This design was run with a modified .lib file in place of the original IHP SG13G2 PDK's. Gate delays, capacitances and power were changed (see the excerpt below), so these are not the results of the original IHP SG13G2. The PDK's .lef, .gds and wire RC files are unchanged.

==> src/rtl/trig_seq_ctrl.sv <==
// Trigger sequencer: walks a 4-entry {cycle, delay, trig_num, gap} table and drives the trigger
// delay controller. Define TRIG_SEQ_TIMEOUT_EN to enable the WAIT-state timeout (timeout_err).
//
// state | meaning
// IDLE  | waiting for an accepted start
// LOAD  | register table[cur_idx] onto cfg_*
// FIRE  | trig_out high for FIRE_LEN cycles
// WAIT  | count core_done pulses up to trig_num
// GAP   | inter-entry pause, then next entry / loop / done
module trig_seq_ctrl #(
  parameter logic [31:0] TO_LIMIT = 32'd100_000_000,
  parameter int unsigned FIRE_LEN = 4
) (
  input  logic        clk,
  input  logic        rst,
  input  logic        start,
  input  logic        abort,
  input  logic        loop_en,
  input  logic [2:0]  seq_len,
  input  logic        tbl_wr_en,
  input  logic [1:0]  tbl_wr_addr,
  input  logic [1:0]  tbl_wr_sel,
  input  logic [31:0] tbl_wr_data,
  input  logic        core_done,
  output logic [31:0] cfg_camera_cycle,
  output logic [31:0] cfg_camera_delay,
  output logic [31:0] cfg_camera_trig_num,
  output logic        trig_out,
  output logic        busy,
  output logic [1:0]  cur_idx,
  output logic        seq_done,
  output logic        timeout_err
);

`ifdef TRIG_SEQ_TIMEOUT_EN
  localparam bit TO_EN = 1'b1;
`else
  localparam bit TO_EN = 1'b0;
`endif

  typedef enum logic [2:0] {IDLE, LOAD, FIRE, WAIT, GAP} state_t;
  state_t state_q, state_d;

  logic [31:0] tbl [4][4];
  logic [31:0] gap_q, cnt_q, cnt_d, done_q, done_d;
  logic [31:0] cnt_inc, done_inc, num_eff, gap_eff;
  logic [3:0]  fire_q, fire_d;
  logic [2:0]  len_q, len_d;
  logic [1:0]  idx_d;
  logic        trig_d, seq_done_d, to_err_d, load_cfg;

  assign busy = (state_q != IDLE);

  always_ff @(posedge clk or posedge rst) begin
    if (rst) begin
      for (int a = 0; a < 4; a++)
        for (int s = 0; s < 4; s++)
          tbl[a][s] <= '0;
    end else if (tbl_wr_en) begin
      tbl[tbl_wr_addr][tbl_wr_sel] <= tbl_wr_data;
    end
  end

  always_ff @(posedge clk or posedge rst) begin
    if (rst) state_q <= IDLE;
    else     state_q <= state_d;
  end

  always_comb begin
    state_d    = state_q;
    idx_d      = cur_idx;
    len_d      = len_q;
    cnt_d      = cnt_q;
    done_d     = done_q;
    fire_d     = fire_q;
    trig_d     = 1'b0;
    seq_done_d = 1'b0;
    to_err_d   = timeout_err;
    load_cfg   = 1'b0;
    // counters saturate instead of wrapping
    cnt_inc  = (cnt_q == '1) ? cnt_q : cnt_q + 32'd1;
    done_inc = (done_q == '1) ? done_q : done_q + 32'd1;
    num_eff  = (cfg_camera_trig_num == '0) ? 32'd1 : cfg_camera_trig_num;
    gap_eff  = (gap_q == '0) ? 32'd1 : gap_q;

    case (state_q)
      IDLE: begin
        if (start && seq_len != 3'd0 && seq_len <= 3'd4) begin
          len_d    = seq_len;
          idx_d    = '0;
          to_err_d = 1'b0;
          state_d  = LOAD;
        end
      end
      LOAD: begin
        load_cfg = 1'b1;
        cnt_d    = '0;
        done_d   = '0;
        fire_d   = '0;
        trig_d   = 1'b1;
        state_d  = FIRE;
      end
      FIRE: begin
        if (fire_q >= 4'(FIRE_LEN - 1)) begin
          state_d = WAIT;
        end else begin
          fire_d = fire_q + 4'd1;
          trig_d = 1'b1;
        end
      end
      WAIT: begin
        cnt_d = cnt_inc;
        if (core_done) done_d = done_inc;
        if (core_done && done_inc >= num_eff) begin
          cnt_d   = '0;
          state_d = GAP;
        end else if (TO_EN && cnt_inc >= TO_LIMIT) begin
          to_err_d = 1'b1;
          state_d  = IDLE;
        end
      end
      GAP: begin
        cnt_d = cnt_inc;
        if (cnt_inc >= gap_eff) begin
          cnt_d = '0;
          if ({1'b0, cur_idx} < len_q - 3'd1) begin
            idx_d   = cur_idx + 2'd1;
            state_d = LOAD;
          end else if (loop_en) begin
            idx_d   = '0;
            state_d = LOAD;
          end else begin
            seq_done_d = 1'b1;
            state_d    = IDLE;
          end
        end
      end
      default: state_d = IDLE;
    endcase

    // abort wins over everything, including a same-cycle start
    if (abort) begin
      state_d    = IDLE;
      idx_d      = cur_idx;
      len_d      = len_q;
      to_err_d   = timeout_err;
      trig_d     = 1'b0;
      seq_done_d = 1'b0;
      load_cfg   = 1'b0;
    end
  end

  always_ff @(posedge clk or posedge rst) begin
    if (rst) begin
      cnt_q               <= '0;
      done_q              <= '0;
      fire_q              <= '0;
      len_q               <= '0;
      gap_q               <= '0;
      cur_idx             <= '0;
      trig_out            <= 1'b0;
      seq_done            <= 1'b0;
      timeout_err         <= 1'b0;
      cfg_camera_cycle    <= '0;
      cfg_camera_delay    <= '0;
      cfg_camera_trig_num <= '0;
    end else begin
      cnt_q       <= cnt_d;
      done_q      <= done_d;
      fire_q      <= fire_d;
      len_q       <= len_d;
      cur_idx     <= idx_d;
      trig_out    <= trig_d;
      seq_done    <= seq_done_d;
      timeout_err <= TO_EN & to_err_d;
      if (load_cfg) begin
        cfg_camera_cycle    <= tbl[cur_idx][0];
        cfg_camera_delay    <= tbl[cur_idx][1];
        cfg_camera_trig_num <= tbl[cur_idx][2];
        gap_q               <= tbl[cur_idx][3];
      end
    end
  end

endmodule

==> config.mk <==
export PLATFORM = ihp-sg13g2
export DESIGN_NAME = trig_seq_ctrl
export DESIGN_NICKNAME = d
export VERILOG_FILES = /design/src/rtl/trig_seq_ctrl.sv
export SDC_FILE = /design/constraint.sdc
export NUM_CORES = 1
export LEC_CHECK = 0
export ABC_CLOCK_PERIOD_IN_PS = 25300
export BUFFER_PORTS_ARGS = -buffer_cell sg13g2_buf_2
export CAP_MARGIN = 20
export CORE_MARGIN = 20
export CORE_UTILIZATION = 50
export DETAILED_ROUTE_END_ITERATION = 16
export LIB_FILES = /design/modified/sg13g2_stdcell_typ_1p20V_25C.lib
export PLACE_DENSITY = 0.78
export SLEW_MARGIN = 20
export SYNTH_ARGS = -nofsm -noshare
export SYNTH_HDL_FRONTEND = slang
export SYNTH_SLANG_ARGS = --single-unit
==> constraint.sdc <==
create_clock -name clk -period 25.3 [get_ports clk]
set_input_delay 7.59 -clock clk [delete_from_list [all_inputs] [get_ports clk]]
set_output_delay 7.59 -clock clk [all_outputs]
set_load 0.02 [all_outputs]
==> ihp-sg13g2_excerpts/config.mk <==
# Excerpt of ihp-sg13g2/config.mk
# A value set with ?= is a default, which the design's own settings replace.
export DONT_USE_CELLS += \
sg13g2_lgcp_1 \
sg13g2_sighold \
sg13g2_slgcp_1 \
sg13g2_dfrbp_2
export CORE_MARGIN ?= 17.5
export PLACE_DENSITY ?= 0.65
export MIN_ROUTING_LAYER    ?= Metal2
export MAX_ROUTING_LAYER    ?= Metal5
==> ihp-sg13g2_excerpts/tech.lef <==
# Excerpt of ihp-sg13g2/lef/sg13g2_tech.lef
LAYER Metal2
  TYPE ROUTING ;
  DIRECTION VERTICAL ;
  PITCH 0.48 ;
  WIDTH 0.20 ;
END Metal2
LAYER Metal3
  TYPE ROUTING ;
  DIRECTION HORIZONTAL ;
  PITCH 0.42 ;
  WIDTH 0.20 ;
END Metal3
LAYER Metal4
  TYPE ROUTING ;
  DIRECTION VERTICAL ;
  PITCH 0.48 ;
  WIDTH 0.20 ;
END Metal4
LAYER Metal5
  TYPE ROUTING ;
  DIRECTION HORIZONTAL ;
  PITCH 0.42 ;
  WIDTH 0.20 ;
END Metal5
# Excerpt of ihp-sg13g2/lef/sg13g2_stdcell.lef
SITE CoreSite
  CLASS CORE ;
  SIZE 0.48 BY 3.78 ;
END CoreSite
==> ihp-sg13g2_excerpts/setRC.tcl <==
# Excerpt of ihp-sg13g2/setRC.tcl
# Resistance in kohm and capacitance in pF, per um of wire. Final timing uses extracted values instead.
set_layer_rc -layer Metal2 -resistance 2.53519E-03 -capacitance 1.69121E-04
set_layer_rc -layer Metal3 -resistance 1.54329E-03 -capacitance 1.82832E-04
set_layer_rc -layer Metal4 -resistance 6.31424E-04 -capacitance 1.66454E-04
set_layer_rc -layer Metal5 -resistance 6.84051E-04 -capacitance 8.57431E-05
set_wire_rc -signal -resistance 2.07259E-03 -capacitance 1.73072E-04
set_wire_rc -clock -resistance 2.48603E-03 -capacitance 1.44812E-04
==> ihp-sg13g2_excerpts/modified/cells.lib <==
/* modified .lib: these are not the original PDK's values */
/* Excerpt of the modified library that the flow read. Cells: for some kinds of gate, the type with
   the most total area after synthesis of the first run. Some cells of the worst setup path after
   layout of the first run are included. Delay tables are given for some arcs of that path, cut to
   the rows and columns near its slews and loads. Where several tables fit an arc's edges, the
   slowest sets its delay; tables that set no delay on this path are left out. The other tables are
   samples, cut to their first index points. Everything else is left out. */
/* /design/modified/sg13g2_stdcell_typ_1p20V_25C.lib (modified) */
library (sg13g2_stdcell_typ_1p20V_25C) {
  delay_model : table_lookup;
  capacitive_load_unit (1,pf);
  leakage_power_unit : "1pW";
  time_unit : "1ns";
  voltage_unit : "1V";
  nom_voltage : 1.2;
  power_lut_template (POWER_7x7ds1) {
    variable_1 : input_transition_time;
    variable_2 : total_output_net_capacitance;
  }
  lu_table_template (TIMING_DELAY_7x7ds1) {
    variable_1 : input_net_transition;
    variable_2 : total_output_net_capacitance;
  }
  power_lut_template (passive_POWER_7x1ds1) {
    variable_1 : input_transition_time;
  }
  cell (sg13g2_a21oi_1) {
    area : 9.072;
    cell_leakage_power : 109.898;
    pin (Y) {
      direction : "output";
      function : "!((A1*A2)+B1)";
      max_capacitance : 0.3;
      timing () {
        related_pin : "A1";
        timing_sense : negative_unate;
        timing_type : combinational;
        cell_rise (TIMING_DELAY_7x7ds1) {
          index_1 ("0.0186, 0.0966, 0.174");
          index_2 ("0.001, 0.0234, 0.039");
          values ( \
            "0.0619215, 0.235888, 0.354732", \
            "0.0958951, 0.278734, 0.398137", \
            "0.114492, 0.314757, 0.435679" \
          );
        }
      }
    }
    pin (A1) {
      direction : "input";
      capacitance : 0.00289336;
    }
    pin (A2) {
      direction : "input";
      capacitance : 0.00292751;
    }
    pin (B1) {
      direction : "input";
      capacitance : 0.00276316;
    }
  }
  cell (sg13g2_and2_1) {
    area : 9.072;
    cell_leakage_power : 213.296;
    pin (X) {
      direction : "output";
      function : "(A*B)";
      max_capacitance : 0.3;
      timing () {
        related_pin : "A";
        timing_sense : positive_unate;
        timing_type : combinational;
        cell_rise (TIMING_DELAY_7x7ds1) {
          index_1 ("0.0186, 0.0966");
          index_2 ("0.001, 0.0234, 0.039");
          values ( \
            "0.107402, 0.218833, 0.289632", \
            "0.159549, 0.272557, 0.343233" \
          );
        }
      }
    }
    pin (A) {
      direction : "input";
      capacitance : 0.00292394;
    }
    pin (B) {
      direction : "input";
      capacitance : 0.00291654;
    }
  }
  cell (sg13g2_buf_1) {
    area : 7.2576;
    cell_leakage_power : 123.555;
    pin (X) {
      direction : "output";
      function : "A";
      max_capacitance : 0.3;
      timing () {
        related_pin : "A";
        timing_sense : positive_unate;
        timing_type : combinational;
        cell_rise (TIMING_DELAY_7x7ds1) {
          index_1 ("0.3294, 0.6408, 1.263");
          index_2 ("0.0234, 0.039, 0.0648, 0.108");
          values ( \
            "0.261488, 0.31758, 0.409958, 0.564799", \
            "0.32122, 0.376831, 0.469092, 0.623358", \
            "0.406572, 0.462082, 0.553606, 0.708081" \
          );
        }
      }
      internal_power () {
        related_pin : "A";
        rise_power (POWER_7x7ds1) {
          index_1 ("0.0186, 0.0966");
          index_2 ("0.001, 0.0234");
          values ( \
            "0.00451439, 0.00483829", \
            "0.00430001, 0.0045655" \
          );
        }
      }
    }
    pin (A) {
      direction : "input";
      capacitance : 0.00271607;
    }
  }
  cell (sg13g2_buf_2) {
    area : 9.072;
    pin (X) {
      direction : "output";
      function : "A";
      max_capacitance : 0.6;
      timing () {
        related_pin : "A";
        timing_sense : positive_unate;
        timing_type : combinational;
        cell_rise (TIMING_DELAY_7x7ds1) {
          index_1 ("0.0186, 0.0966, 0.174");
          index_2 ("0.001, 0.0468");
          values ( \
            "0.0723281, 0.162801", \
            "0.120626, 0.212493", \
            "0.151876, 0.245653" \
          );
        }
      }
    }
    pin (A) {
      direction : "input";
      capacitance : 0.00314311;
    }
  }
  cell (sg13g2_dfrbpq_1) {
    area : 48.9888;
    cell_leakage_power : 663.671;
    pin (Q) {
      direction : "output";
      function : "IQ";
      max_capacitance : 0.3;
      timing () {
        related_pin : "CLK";
        timing_sense : non_unate;
        timing_type : rising_edge;
        cell_rise (TIMING_DELAY_7x7ds1) {
          index_1 ("0.0186, 0.0966, 0.174");
          index_2 ("0.001, 0.0234");
          values ( \
            "0.19539, 0.276945", \
            "0.242354, 0.324627", \
            "0.27444, 0.356563" \
          );
        }
      }
    }
    pin (CLK) {
      direction : "input";
      capacitance : 0.0034344;
      internal_power () {
        rise_power (passive_POWER_7x1ds1) {
          index_1 ("0.0186, 0.0966");
          values ( \
            "0.0115991, 0.0111935" \
          );
        }
      }
    }
    pin (D) {
      direction : "input";
      capacitance : 0.00176033;
    }
    pin (RESET_B) {
      direction : "input";
      capacitance : 0.00630746;
    }
    ff (IQ,IQN) {
      clear : "RESET_B'";
      clocked_on : "CLK";
      next_state : "D";
    }
  }
  cell (sg13g2_inv_1) {
    area : 5.4432;
    cell_leakage_power : 95.1348;
    pin (Y) {
      direction : "output";
      function : "!(A)";
      max_capacitance : 0.3;
      timing () {
        related_pin : "A";
        timing_sense : negative_unate;
        timing_type : combinational;
        cell_rise (TIMING_DELAY_7x7ds1) {
          index_1 ("0.0186, 0.0966, 0.174");
          index_2 ("0.001, 0.0234");
          values ( \
            "0.0217986, 0.0899907", \
            "0.0422234, 0.135022", \
            "0.0524269, 0.170692" \
          );
        }
      }
    }
    pin (A) {
      direction : "input";
      capacitance : 0.00361299;
    }
  }
  cell (sg13g2_mux2_1) {
    area : 18.144;
    cell_leakage_power : 224.168;
    pin (X) {
      direction : "output";
      function : "(!S*A0)+(S*A1)";
      max_capacitance : 0.3;
      timing () {
        related_pin : "S";
        timing_sense : negative_unate;
        timing_type : combinational;
        when : "(A0 * !A1)";
        cell_fall (TIMING_DELAY_7x7ds1) {
          index_1 ("0.3294, 0.6408");
          index_2 ("0.001, 0.0234, 0.039");
          values ( \
            "0.248398, 0.321637, 0.361928", \
            "0.297943, 0.371208, 0.411605" \
          );
        }
      }
      internal_power () {
        related_pin : "S";
        rise_power (POWER_7x7ds1) {
          index_1 ("0.0186, 0.0966, 0.174");
          index_2 ("0.001, 0.0234");
          values ( \
            "0.0087137, 0.00907908", \
            "0.00862601, 0.00897286", \
            "0.00859606, 0.00887494" \
          );
        }
      }
    }
    pin (A0) {
      direction : "input";
      capacitance : 0.0035591;
    }
    pin (A1) {
      direction : "input";
      capacitance : 0.0036923;
    }
    pin (S) {
      direction : "input";
      capacitance : 0.0064644;
    }
  }
  cell (sg13g2_nand2_1) {
    area : 7.2576;
    cell_leakage_power : 69.0588;
    pin (Y) {
      direction : "output";
      function : "!(A*B)";
      max_capacitance : 0.3;
    }
    pin (A) {
      direction : "input";
      capacitance : 0.00265506;
    }
    pin (B) {
      direction : "input";
      capacitance : 0.00273987;
    }
  }
  cell (sg13g2_nand2b_1) {
    area : 9.072;
    pin (Y) {
      direction : "output";
      function : "!(!A_N*B)";
      max_capacitance : 0.3;
      timing () {
        related_pin : "B";
        timing_sense : negative_unate;
        timing_type : combinational;
        cell_fall (TIMING_DELAY_7x7ds1) {
          index_1 ("0.0186, 0.0966, 0.174, 0.3294");
          index_2 ("0.001, 0.0234");
          values ( \
            "0.0696539, 0.243811", \
            "0.112551, 0.309057", \
            "0.138784, 0.365849", \
            "0.172974, 0.459577" \
          );
        }
      }
    }
    pin (A_N) {
      direction : "input";
      capacitance : 0.00206281;
    }
    pin (B) {
      direction : "input";
      capacitance : 0.00278334;
    }
  }
  cell (sg13g2_nor2_1) {
    area : 7.2576;
    cell_leakage_power : 121.068;
    pin (Y) {
      direction : "output";
      function : "!(A+B)";
      max_capacitance : 0.3;
    }
    pin (A) {
      direction : "input";
      capacitance : 0.00291905;
    }
    pin (B) {
      direction : "input";
      capacitance : 0.0028023;
    }
  }
  cell (sg13g2_nor2b_1) {
    area : 9.072;
    pin (Y) {
      direction : "output";
      function : "!(A+!B_N)";
      max_capacitance : 0.3;
      timing () {
        related_pin : "B_N";
        timing_sense : positive_unate;
        timing_type : combinational;
        cell_rise (TIMING_DELAY_7x7ds1) {
          index_1 ("0.0186, 0.0966, 0.174");
          index_2 ("0.001, 0.0234, 0.039");
          values ( \
            "0.0891443, 0.251967, 0.363313", \
            "0.130732, 0.293861, 0.405549", \
            "0.157466, 0.32082, 0.432467" \
          );
        }
      }
    }
    pin (A) {
      direction : "input";
      capacitance : 0.00280654;
    }
    pin (B_N) {
      direction : "input";
      capacitance : 0.00217529;
    }
  }
  cell (sg13g2_nor3_1) {
    area : 9.072;
    pin (Y) {
      direction : "output";
      function : "!(A+B+C)";
      max_capacitance : 0.3;
      timing () {
        related_pin : "C";
        timing_sense : negative_unate;
        timing_type : combinational;
        cell_rise (TIMING_DELAY_7x7ds1) {
          index_1 ("0.174, 0.3294");
          index_2 ("0.039, 0.0648");
          values ( \
            "0.56108, 0.84182", \
            "0.640719, 0.921642" \
          );
        }
      }
    }
    pin (A) {
      direction : "input";
      capacitance : 0.00289054;
    }
    pin (B) {
      direction : "input";
      capacitance : 0.00290137;
    }
    pin (C) {
      direction : "input";
      capacitance : 0.00278281;
    }
  }
  cell (sg13g2_o21ai_1) {
    area : 9.072;
    cell_leakage_power : 126.64;
    pin (Y) {
      direction : "output";
      function : "!((A1+A2)*B1)";
      max_capacitance : 0.3;
      timing () {
        related_pin : "A1";
        timing_sense : negative_unate;
        timing_type : combinational;
        cell_rise (TIMING_DELAY_7x7ds1) {
          index_1 ("0.0186, 0.0966, 0.174");
          index_2 ("0.001, 0.0234, 0.039");
          values ( \
            "0.0808782, 0.270589, 0.400491", \
            "0.115371, 0.309799, 0.440043", \
            "0.1378, 0.343356, 0.474077" \
          );
        }
      }
    }
    pin (A1) {
      direction : "input";
      capacitance : 0.00414701;
    }
    pin (A2) {
      direction : "input";
      capacitance : 0.00410894;
    }
    pin (B1) {
      direction : "input";
      capacitance : 0.00394784;
    }
  }
  cell (sg13g2_or4_1) {
    area : 14.5152;
    cell_leakage_power : 156.377;
    pin (X) {
      direction : "output";
      function : "(A+B+C+D)";
      max_capacitance : 0.3;
      timing () {
        related_pin : "A";
        timing_sense : positive_unate;
        timing_type : combinational;
        cell_rise (TIMING_DELAY_7x7ds1) {
          index_1 ("0.0186, 0.0966, 0.174");
          index_2 ("0.001, 0.0234, 0.039");
          values ( \
            "0.090517, 0.183836, 0.243044", \
            "0.148244, 0.241358, 0.300586", \
            "0.188135, 0.282903, 0.341916" \
          );
        }
      }
    }
    pin (A) {
      direction : "input";
      capacitance : 0.00266549;
    }
    pin (B) {
      direction : "input";
      capacitance : 0.00257206;
    }
    pin (C) {
      direction : "input";
      capacitance : 0.00253832;
    }
    pin (D) {
      direction : "input";
      capacitance : 0.00245376;
    }
  }
  cell (sg13g2_tielo) {
    area : 7.2576;
    cell_leakage_power : 109.333;
    pin (L_LO) {
      direction : "output";
      function : "0";
    }
  }
  cell (sg13g2_xnor2_1) {
    area : 14.5152;
    cell_leakage_power : 323.313;
    pin (Y) {
      direction : "output";
      function : "!(A^B)";
      max_capacitance : 0.3;
      timing () {
        related_pin : "A";
        timing_sense : non_unate;
        timing_type : combinational;
        cell_rise (TIMING_DELAY_7x7ds1) {
          index_1 ("0.0186, 0.0966, 0.174");
          index_2 ("0.001, 0.0234, 0.039");
          values ( \
            "0.0587478, 0.201328, 0.298455", \
            "0.0884928, 0.23607, 0.333589", \
            "0.106971, 0.266076, 0.364438" \
          );
        }
      }
    }
    pin (A) {
      direction : "input";
      capacitance : 0.0069148;
    }
    pin (B) {
      direction : "input";
      capacitance : 0.00625862;
    }
  }
}
# results with the modified .lib
The excerpt's cells in the synthesized netlist of the first run.
Instances and area: dfrbpq_1 (count 718, area of all instances 35174.0 um^2); mux2_1 (count 628, area of all instances 11394.4 um^2); buf_1 (count 314, area of all instances 2278.9 um^2); o21ai_1 (count 201, area of all instances 1823.5 um^2); nand2_1 (count 132, area of all instances 958.0 um^2); a21oi_1 (count 98, area of all instances 889.1 um^2); nor2_1 (count 110, area of all instances 798.3 um^2); inv_1 (count 89, area of all instances 484.4 um^2); buf_2 (count 50, area of all instances 453.6 um^2); nor3_1 (count 46, area of all instances 417.3 um^2); nor2b_1 (count 35, area of all instances 317.5 um^2); nand2b_1 (count 34, area of all instances 308.4 um^2); xnor2_1 (count 21, area of all instances 304.8 um^2); and2_1 (count 32, area of all instances 290.3 um^2); or4_1 (count 13, area of all instances 188.7 um^2); tielo (count 1, area of all instances 7.3 um^2); other types (21) (count 544, area of all instances 9969.6 um^2); total (count 3066, area of all instances 66058.1 um^2).

Cell delays on the worst setup path of the routed design of the first run. Extracted parasitics: loads include the wires, and delays are computed at the effective capacitance, not at the whole load.

Kind: input port to flip-flop. Arrival at the input port: 7.5900 ns.

Arcs: buf_2 (pins A -> X, edges rise -> rise, wire delay to the input 0.0001 ns, input slew 0.0002 ns, load 0.0118 pF, arc delay 0.0821 ns); nor2b_1 (pins B_N -> Y, edges rise -> rise, wire delay to the input 0.0002 ns, input slew 0.0437 ns, load 0.0105 pF, arc delay 0.1714 ns); nand2b_1 (pins B -> Y, edges rise -> fall, wire delay to the input 0.0001 ns, input slew 0.1296 ns, load 0.0218 pF, arc delay 0.3180 ns); nor3_1 (pins C -> Y, edges fall -> rise, wire delay to the input 0.0003 ns, input slew 0.2702 ns, load 0.0625 pF, arc delay 0.8653 ns); buf_1 (pins A -> X, edges rise -> rise, wire delay to the input 0.0017 ns, input slew 0.9843 ns, load 0.0624 pF, arc delay 0.5065 ns); buf_1 (pins A -> X, edges rise -> rise, wire delay to the input 0.0013 ns, input slew 0.3363 ns, load 0.0633 pF, arc delay 0.4051 ns); buf_1 (pins A -> X, edges rise -> rise, wire delay to the input 0.0017 ns, input slew 0.3383 ns, load 0.0713 pF, arc delay 0.4339 ns); mux2_1 (pins S -> X, edges rise -> fall, wire delay to the input 0.0018 ns, input slew 0.3794 ns, load 0.0053 pF, arc delay 0.2703 ns).

Arrival: 10.6495 ns. Data required time: 25.6418 ns. Setup slack: 14.9922 ns.

# results with the modified .lib
==> flow_summary.toml, run 1 <==
[power]
irDropWorstVdd_mv = 0.5802
power.switching_fraction = 0.2193
p_int_mw = 2.767
power.switching_mw = 0.7793
leakage_power_summed_over_all_cells_nw = 7240
finalPower_mw = 3.553
combinationalPowerShare = 0.141
power.density_cell_area_mw_per_mm2 = 49.32
clock_network_power_share = 0.253
power.share.sequential = 0.606

[clock_network]
cts_buffers = 107
max_buffers_root_to_sink = 3
cts_tree = "done"
clock_tree_root = "buf_16"
cts_htree_levels = 4
cts.repair_timing.setup_buffer_count = 0
cts.hold.buffers_added = 0
clkSinkCount = 718
post_cts_resize_count = 0
source_to_sink_clock_delay_at_the_later_pin_of_the_worst_skew_pair_ps = 500
cts.reportedPaths.clkPinSlew_ps = 30

[final_layout]
drive_above_1_share = 0.08261
synthesis_to_finish_area_growth_pct = 9.056
postLayoutCoreUtil = 0.5529
instances_no_fill = 3329
nets = 3370
antenna-diode-count = 0
fillerInstances = 6345

[yosys]
synth_largest_area_cell = "dfrbpq_1"
mappedNetlistNets = 3112
synth.cells.most_frequent = "dfrbpq_1, mux2_1, buf_1, o21ai_1, nand2_1"
ys_warn_count = 1
synth_sequential_area_ratio = 0.5325
main_synth_ff_type = "dfrbpq_1"
most_frequent_cell_after_synthesis = "dfrbpq_1"
synth_top_area_frac = 0.5325
synthCells = 3066
synth_seq_cells = 718
yosys.cell_types.count = 37
syn_avg_cell_area_um2 = 21.55
syn-cell-area_mm2 = 0.06606
yosys-top-cells-area = "dfrbpq_1, mux2_1, mux4_1, buf_1, o21ai_1"

[global_route]
global_route.overflow_total = 0
global_route.usage.total = 0.09788
groute.layer.metal2.usage = 0.2414
first_pass_grt_wire_length_um = 190900
grt_antenna_before_repair = 1
maximum_number_of_pins_on_one_net_before_global_route_repair = 17
groute.layer.metal3.usage = 0.1535
use_metal4 = 0.005679
vias_in_the_first_global_route = 25610
global_route.peak_usage_layer = "Metal2"

[worst_hold_path]
number_of_stages_on_the_worst_hold_path = 1
timing.hold.worst.start = "fire_q[2]$_DFFE_PP0P_"
min_path_type = "reg2reg"
holdPathEnd = "fire_q[2]$_DFFE_PP0P_"

[sta]
final.period_utilization = 0.4074
fanout_violations = 1
max-slew-margin-rel = 0.4537
fin_tns_setup_ps = 0
grt_setup_unrepaired = "no"
timing.final.setup_violations = 0
clock.fmax_mhz = 97.01
fin_crit_ps = 10310
drv_slew = 0
worst_clock_skew_ps = 17.57
final-hold-violation-count = 0
worst_pin_slew_ps = 1370

[worst_setup_path]
worstPathMaxFanout = 8
reg2regPathDepth = 12
worst_setup_path_start_kind = "primary input"
regToRegStartpoint = "done_q[1]$_DFFE_PP0P_"
critPathArrivalTime_ps = 10650
crit_path_required_time_ps = 25640
crit-reg2reg-capture = "cnt_q[18]$_DFFE_PP0P_"
endpoint_kind = "flop"
setup.worst_path.class = "in2reg"
r2r_slack_ps = 19390

[routing]
routed-via-count = 24920
detail_route.vias_per_cell = 7.487
antenna_violating_nets_post_route = 0
remaining_drc_errors = 0
drt-wirelength-per-cell_um = 37.59
drtPass1Iterations = 5
routed_wl_um = 125100
drtIter0Drc = 1361

[die]
io-pin-count = 148
design.core.area_mm2 = 0.1303
taps = 0
start_util = 0.5069
die-height_um = 403.5
dieArea_mm2 = 0.1628
chipWidth_um = 403.5
floorplan.rows = 95

[outcome]
violated_checks = "max-fanout violations"
run_status = "finished, violations left"

[placed_design]
place.port_buffers = 146
post-dp-hpwl_um = 94000
dpl_cells = 3215
gpl.final_weighted_congestion = 0.5145

[run]
max_cap_viol_count = 0
[layer usage]
metal,routed length (µm),vias up
Metal5,112,-
Metal1,-,12220
Metal3,54390,819
Metal2,64660,11870
Metal4,5968,17
[cell type report]
cell class / instances / area, µm² / area share
inverter: 89 / 484.4 / 0.006724
tie: 1 / 7.258 / 0.0001007
clock buffer: 113 / 5126 / 0.07115
multi-input combinational: 1861 / 27020 / 0.3750
timing repair buffer: 546 / 4228 / 0.05868
clock inverter: 1 / 7.258 / 0.0001007
sequential: 718 / 35170 / 0.4882
[power by group through the flow]
stage	clock (mW)	sequential (mW)	combinational [mW]
after global routing	0.932	2.18	0.546
after global placement	0	2.16	0.490
after detailed placement	0	2.17	0.500
final	0.897	2.15	0.502
after floorplan	0	2.24	0.358
after CTS	0.894	2.15	0.505
[worst max-delay path by stage]
stage,start,end,slack (ps),cells after the start
2_1_floorplan,rst,cfg_camera_cycle[0]$_DFFE_PP0P_,1020,1
6_report,tbl_wr_en,tbl[494]$_DFFE_PP0P_,14990,8
4_1_cts,tbl_wr_en,tbl[497]$_DFFE_PP0P_,15060,8
5_1_grt,tbl_wr_en,tbl[495]$_DFFE_PP0P_,14860,8
3_5_place_dp,tbl_wr_en,tbl[497]$_DFFE_PP0P_,14490,8
3_3_place_gp,tbl_wr_en,tbl[459]$_DFFE_PP0P_,14580,8
[worst max-delay path, stage by stage]
cell	delay [ps]
buf_2	80
nor2b_1	170
nand2b_1	320
nor3_1	870
buf_1	510
buf_1	410
buf_1	430
mux2_1	270
[through the flow]
| stage | instance area, µm² | hold slack, ps | setup slack, ps |
|---|---|---|---|
| 6_report | 72040 | 352.1 | 14990 |
| 5_1_grt | 72040 | 378.0 | 14860 |
| 4_1_cts | 72040 | 353.8 | 15060 |
| 3_5_place_dp | 66910 | 342.5 | 14490 |
| 3_3_place_gp | 66910 | 344.0 | 14580 |
| 2_1_floorplan | 66060 | 326.9 | 1020 |
[logic make-up after synthesis]
group | Yosys count | share of synthesized area
multiplexers | 756 | 0.2463
AO/OA/AOI/OAI | 427 | 0.06459
XOR/XNOR | 25 | 0.005493
flip-flops | 718 | 0.5325
AND/OR/NAND/NOR | 653 | 0.09254
other | 1 | 0.0001099
buffers and inverters | 486 | 0.05848
[cell usage in the layout (no fill, tap or decap), types with 2 or more instances in the layout]
| cell | count |
|---|---|
| o21ai_1 | 201 |
| a21oi_1 | 98 |
| buf_2 | 146 |
| nand2b_1 | 34 |
| a221oi_1 | 24 |
| nor2_1 | 110 |
| nor3_2 | 5 |
| nor2b_1 | 35 |
| nand2_2 | 2 |
| xor2_1 | 4 |
| mux4_1 | 128 |
| xnor2_1 | 21 |
| mux2_1 | 628 |
| or4_1 | 13 |
| or2_1 | 14 |
| nor4_2 | 6 |
| a21o_1 | 40 |
| and3_1 | 19 |
| nand4_1 | 65 |
| nand3b_1 | 12 |
| nand2_1 | 132 |
| or3_1 | 7 |
| nor3_1 | 46 |
| and4_1 | 20 |
| inv_1 | 89 |
| nor4_1 | 41 |
| buf_1 | 400 |
| and2_1 | 32 |
| dfrbpq_1 | 718 |
| nand3_1 | 59 |
| a22oi_1 | 63 |
| buf_16 | 113 |
[sequential cells by signal, summed over array words and instances, names as in the netlist, 2 cells and up]
name,count
cfg_camera_delay,32
tbl,512
fire_q,4
state_q,3
done_q,32
cur_idx,2
cfg_camera_cycle,32
cnt_q,32
cfg_camera_trig_num,32
gap_q,32
len_q,3
No activity file was read; power rests on OpenSTA's default activity.
==> run 2: changes to the inputs <==
--- a/config.mk
+++ b/config.mk
@@ -5,14 +5,15 @@
 export SDC_FILE = /design/constraint.sdc
 export NUM_CORES = 1
 export LEC_CHECK = 0
-export ABC_CLOCK_PERIOD_IN_PS = 25300
+export ABC_AREA = 1
+export ABC_CLOCK_PERIOD_IN_PS = 9800
 export BUFFER_PORTS_ARGS = -buffer_cell sg13g2_buf_2
 export CAP_MARGIN = 20
 export CORE_MARGIN = 20
 export CORE_UTILIZATION = 50
 export DETAILED_ROUTE_END_ITERATION = 16
 export LIB_FILES = /design/modified/sg13g2_stdcell_typ_1p20V_25C.lib
-export PLACE_DENSITY = 0.78
+export PLACE_DENSITY = 0.75
 export SLEW_MARGIN = 20
 export SYNTH_ARGS = -nofsm -noshare
 export SYNTH_HDL_FRONTEND = slang
==> constraint.sdc (replaced) <==
create_clock -name clk -period 9.8 [get_ports clk]
set_input_delay 2.94 -clock clk [delete_from_list [all_inputs] [get_ports clk]]
set_output_delay 2.94 -clock clk [all_outputs]
set_load 0.02 [all_outputs]
# results with the modified .lib
==> run 2 against run 1 <==
The flow still finishes with violations (max-fanout violations). Sequential cell count unchanged. Global-route usage up 0.67 points. Sequential share of layout area up 1.6 points. Worst setup slack worse by 12000 ps. Cell area down 3.1%. Final cell count up 31%. Routed wire length up 0.37%. Total power rose to 2.8 times the previous value.
==> flow_summary.toml, run 2 <==
[global_route]
maximum_number_of_pins_on_one_net_before_global_route_repair = 17
first_pass_grt_wire_length_um = 196200
grt_antenna_before_repair = 0
global_route.usage.total = 0.1046
vias_in_the_first_global_route = 28410
global_route.overflow_total = 0

[worst_setup_path]
cpLargestDelayFamily = "simple AND/OR/NAND/NOR gates"
worstPathMaxFanout = 8
r2r_slack_ps = 2780
regToRegStartpoint = "done_q[0]$_DFFE_PP0P_"
critical-path-slowest-cell = "nor4_2"
crit-reg2reg-capture = "cnt_q[8]$_DFFE_PP0P_"
setup.worst_path.class = "reg2reg"
worst_setup_path_start_kind = "flop"
worst_path_most_repeated_cell = "nand2_2"
critPathArrivalTime_ps = 7360
timing.critical_path.slowest_cell_delay_ps = 450
crit_path_required_time_ps = 10140
worst-path-buf-inv = 8
endpoint_kind = "flop"
reg2regPathDepth = 36

[final_layout]
mostFrequentLayoutCells = "nor2_1, dfrbpq_1, a21oi_1"
drive_above_1_share = 0.07624
largest_register_ff_count = 512
layout.area.seq_mm2 = 0.03517
fillerInstances = 6501
synthesis_to_finish_area_growth_pct = 11.60
layout_commonest_cell = "nor2_1"
nets = 4409
final_area_mm2 = 0.06978
antenna-diode-count = 0
regMostFlops = "tbl"
multi_input_area_mm2 = 0.02275

[placed_design]
placed_area_mm2 = 0.06465
post-dp-hpwl_um = 95360
gpl.final_weighted_congestion = 0.5101
place.port_buffers = 146

[sta]
grt_setup_unrepaired = "no"
worst_pin_slew_ps = 1039
final.period_utilization = 0.7158
fin_tns_setup_ps = 0
worst_clock_skew_ps = 21.72
hold_ws_ps = 355.3
fin_crit_ps = 7015
max-slew-margin-rel = 0.5858
clock.fmax_mhz = 142.5
timing.final.setup_violations = 0
drv_slew = 0
fanout_violations = 1
final-hold-violation-count = 0

[yosys]
ys_warn_count = 1
most_frequent_cell_after_synthesis = "nor2_1"
syn-cell-area_mm2 = 0.06253
yosys.cell_types.count = 33
synth.cells.most_frequent = "nor2_1, dfrbpq_1, a21oi_1, inv_1, buf_1"
main_synth_ff_type = "dfrbpq_1"
synth_xor_xnor_area_share = 0.009054
yosys-top-cells-area = "dfrbpq_1, nor2_1, a21oi_1, buf_1, inv_1"
synth_seq_cells = 718
main_combinational_cell_family_by_area_after_synthesis = "simple AND/OR/NAND/NOR gates"
synth_top_area_frac = 0.5626
mappedNetlistNets = 3991
synth_largest_area_cell = "dfrbpq_1"
synth_sequential_area_ratio = 0.5626
syn_avg_cell_area_um2 = 15.85
area_fraction_in_and_or_nand_and_nor_cells_after_synthesis = 0.2044
yosys-mux-area-fraction = 0.02786
synthCells = 3945
synth_compound_area_frac = 0.1225

[clock_network]
cts_htree_levels = 4
cts.repair_timing.setup_buffer_count = 0
cts_tree = "done"
post_cts_resize_count = 0
clkSinkCount = 718
clock_tree_root = "buf_16"
max_buffers_root_to_sink = 3
cts.reportedPaths.clkPinSlew_ps = 30
cts_buffers = 107
cts.hold.buffers_added = 0
source_to_sink_clock_delay_at_the_later_pin_of_the_worst_skew_pair_ps = 510

[worst_hold_path]
min_path_type = "reg2reg"
number_of_stages_on_the_worst_hold_path = 1
timing.hold.worst.start = "fire_q[3]$_DFFE_PP0P_"
holdPathEnd = "fire_q[3]$_DFFE_PP0P_"

[routing]
remaining_drc_errors = 0
drtIter0Drc = 1306
drt-wirelength-per-cell_um = 28.75
detailroute.wirelength.metal4_um = 3875
maxUsedRoutingLayer = "Metal5"
antenna_violating_nets_post_route = 0
wl_metal2_um = 64720
routed-via-count = 28140
detail_route.vias_per_cell = 6.443
routed_wl_um = 125600
route.metal3.wl_um = 56900
drtPass1Iterations = 5

[die]
io-pin-count = 148
taps = 0
floorplan.rows = 92
die-height_um = 393.6
dieArea_mm2 = 0.1549
start_util = 0.5090
design.core.area_mm2 = 0.1229
chipWidth_um = 393.6

[outcome]
run_status = "finished, violations left"
violated_checks = "max-fanout violations"

[power]
power.density_cell_area_mw_per_mm2 = 142.1
irDropWorstVdd_mv = 2.431
finalPower_mw = 9.913
leakage_power_summed_over_all_cells_nw = 6486

[run]
max_cap_viol_count = 0
## run 2: cell count changes after synthesis, sizes merged, moves of 87 or more
| cell | change |
|---|---|
| buf | -87 |
| mux2 | -532 |
| nand2 | -94 |
| nor2 | +1100 |
| mux4 | -128 |
| a21oi | +467 |
| nor3 | +166 |
| a22oi | +89 |
| o21ai | -108 |
| inv | +266 |
## run 2: power breakdown
group	internal (mW)	total, mW	switching, mW
combinational	0.830	2.13	1.30
sequential	5.15	5.45	0.300
clock	1.32	2.32	0.998
total	7.30	9.91	2.60
## run 2: how the worst max path moves through the flow
stage,from,endpoint,slack (ps),depth (start not counted)
2_1_floorplan,rst,cfg_camera_cycle[0]$_DFFE_PP0P_,2430,1
4_1_cts,done_q[0]$_DFFE_PP0P_,cnt_q[8]$_DFFE_PP0P_,2780,36
5_1_grt,done_q[0]$_DFFE_PP0P_,cnt_q[2]$_DFFE_PP0P_,2060,36
6_report,done_q[0]$_DFFE_PP0P_,cnt_q[8]$_DFFE_PP0P_,2780,36
3_5_place_dp,done_q[0]$_DFFE_PP0P_,cnt_q[10]$_DFFE_PP0P_,2920,36
3_3_place_gp,done_q[0]$_DFFE_PP0P_,cnt_q[13]$_DFFE_PP0P_,3240,36
## run 2: per-layer routing
metal | global-route usage | vias to the layer above
Metal4 | 0.0005953 | 12
Metal1 | - | 14260
Metal2 | 0.2538 | 13240
Metal5 | 0 | -
Metal3 | 0.1715 | 631
## run 2: area by class of cell
type	count	area share
flip-flops and latches	718	0.5041
multi-input cells	2561	0.3260
clock buffers	113	0.07345
repair buffers	619	0.06820
inverters	355	0.02808
clock inverters	1	0.0001040
tie cells	1	0.0001040
## run 2: kinds of logic after synthesis
logic type | count (synthesis)
buffers and inverters | 665
AOI/OAI and AO/OA | 812
DFF | 718
and+or+nand+nor | 1614
other | 1
muxes | 96
xor gates and xnor gates | 39
## run 2: metrics by stage
step / util / std cells / setup slack, ps
5_1_grt: 0.5680 / 4368 / 2064
3_3_place_gp: 0.5262 / 4254 / 3245
2_1_floorplan: - / 3945 / 2431
4_1_cts: 0.5680 / 4368 / 2782
3_5_place_dp: 0.5262 / 4254 / 2923
6_report: 0.5680 / 4368 / 2785
## run 2: worst register-to-register path: cells and delay by family (launching register included)
family	cells	stage delay, ps
AO/OA/AOI/OAI	2	260
buffers and inverters	8	1520
flip-flops	1	280
AND/OR/NAND/NOR	26	4800
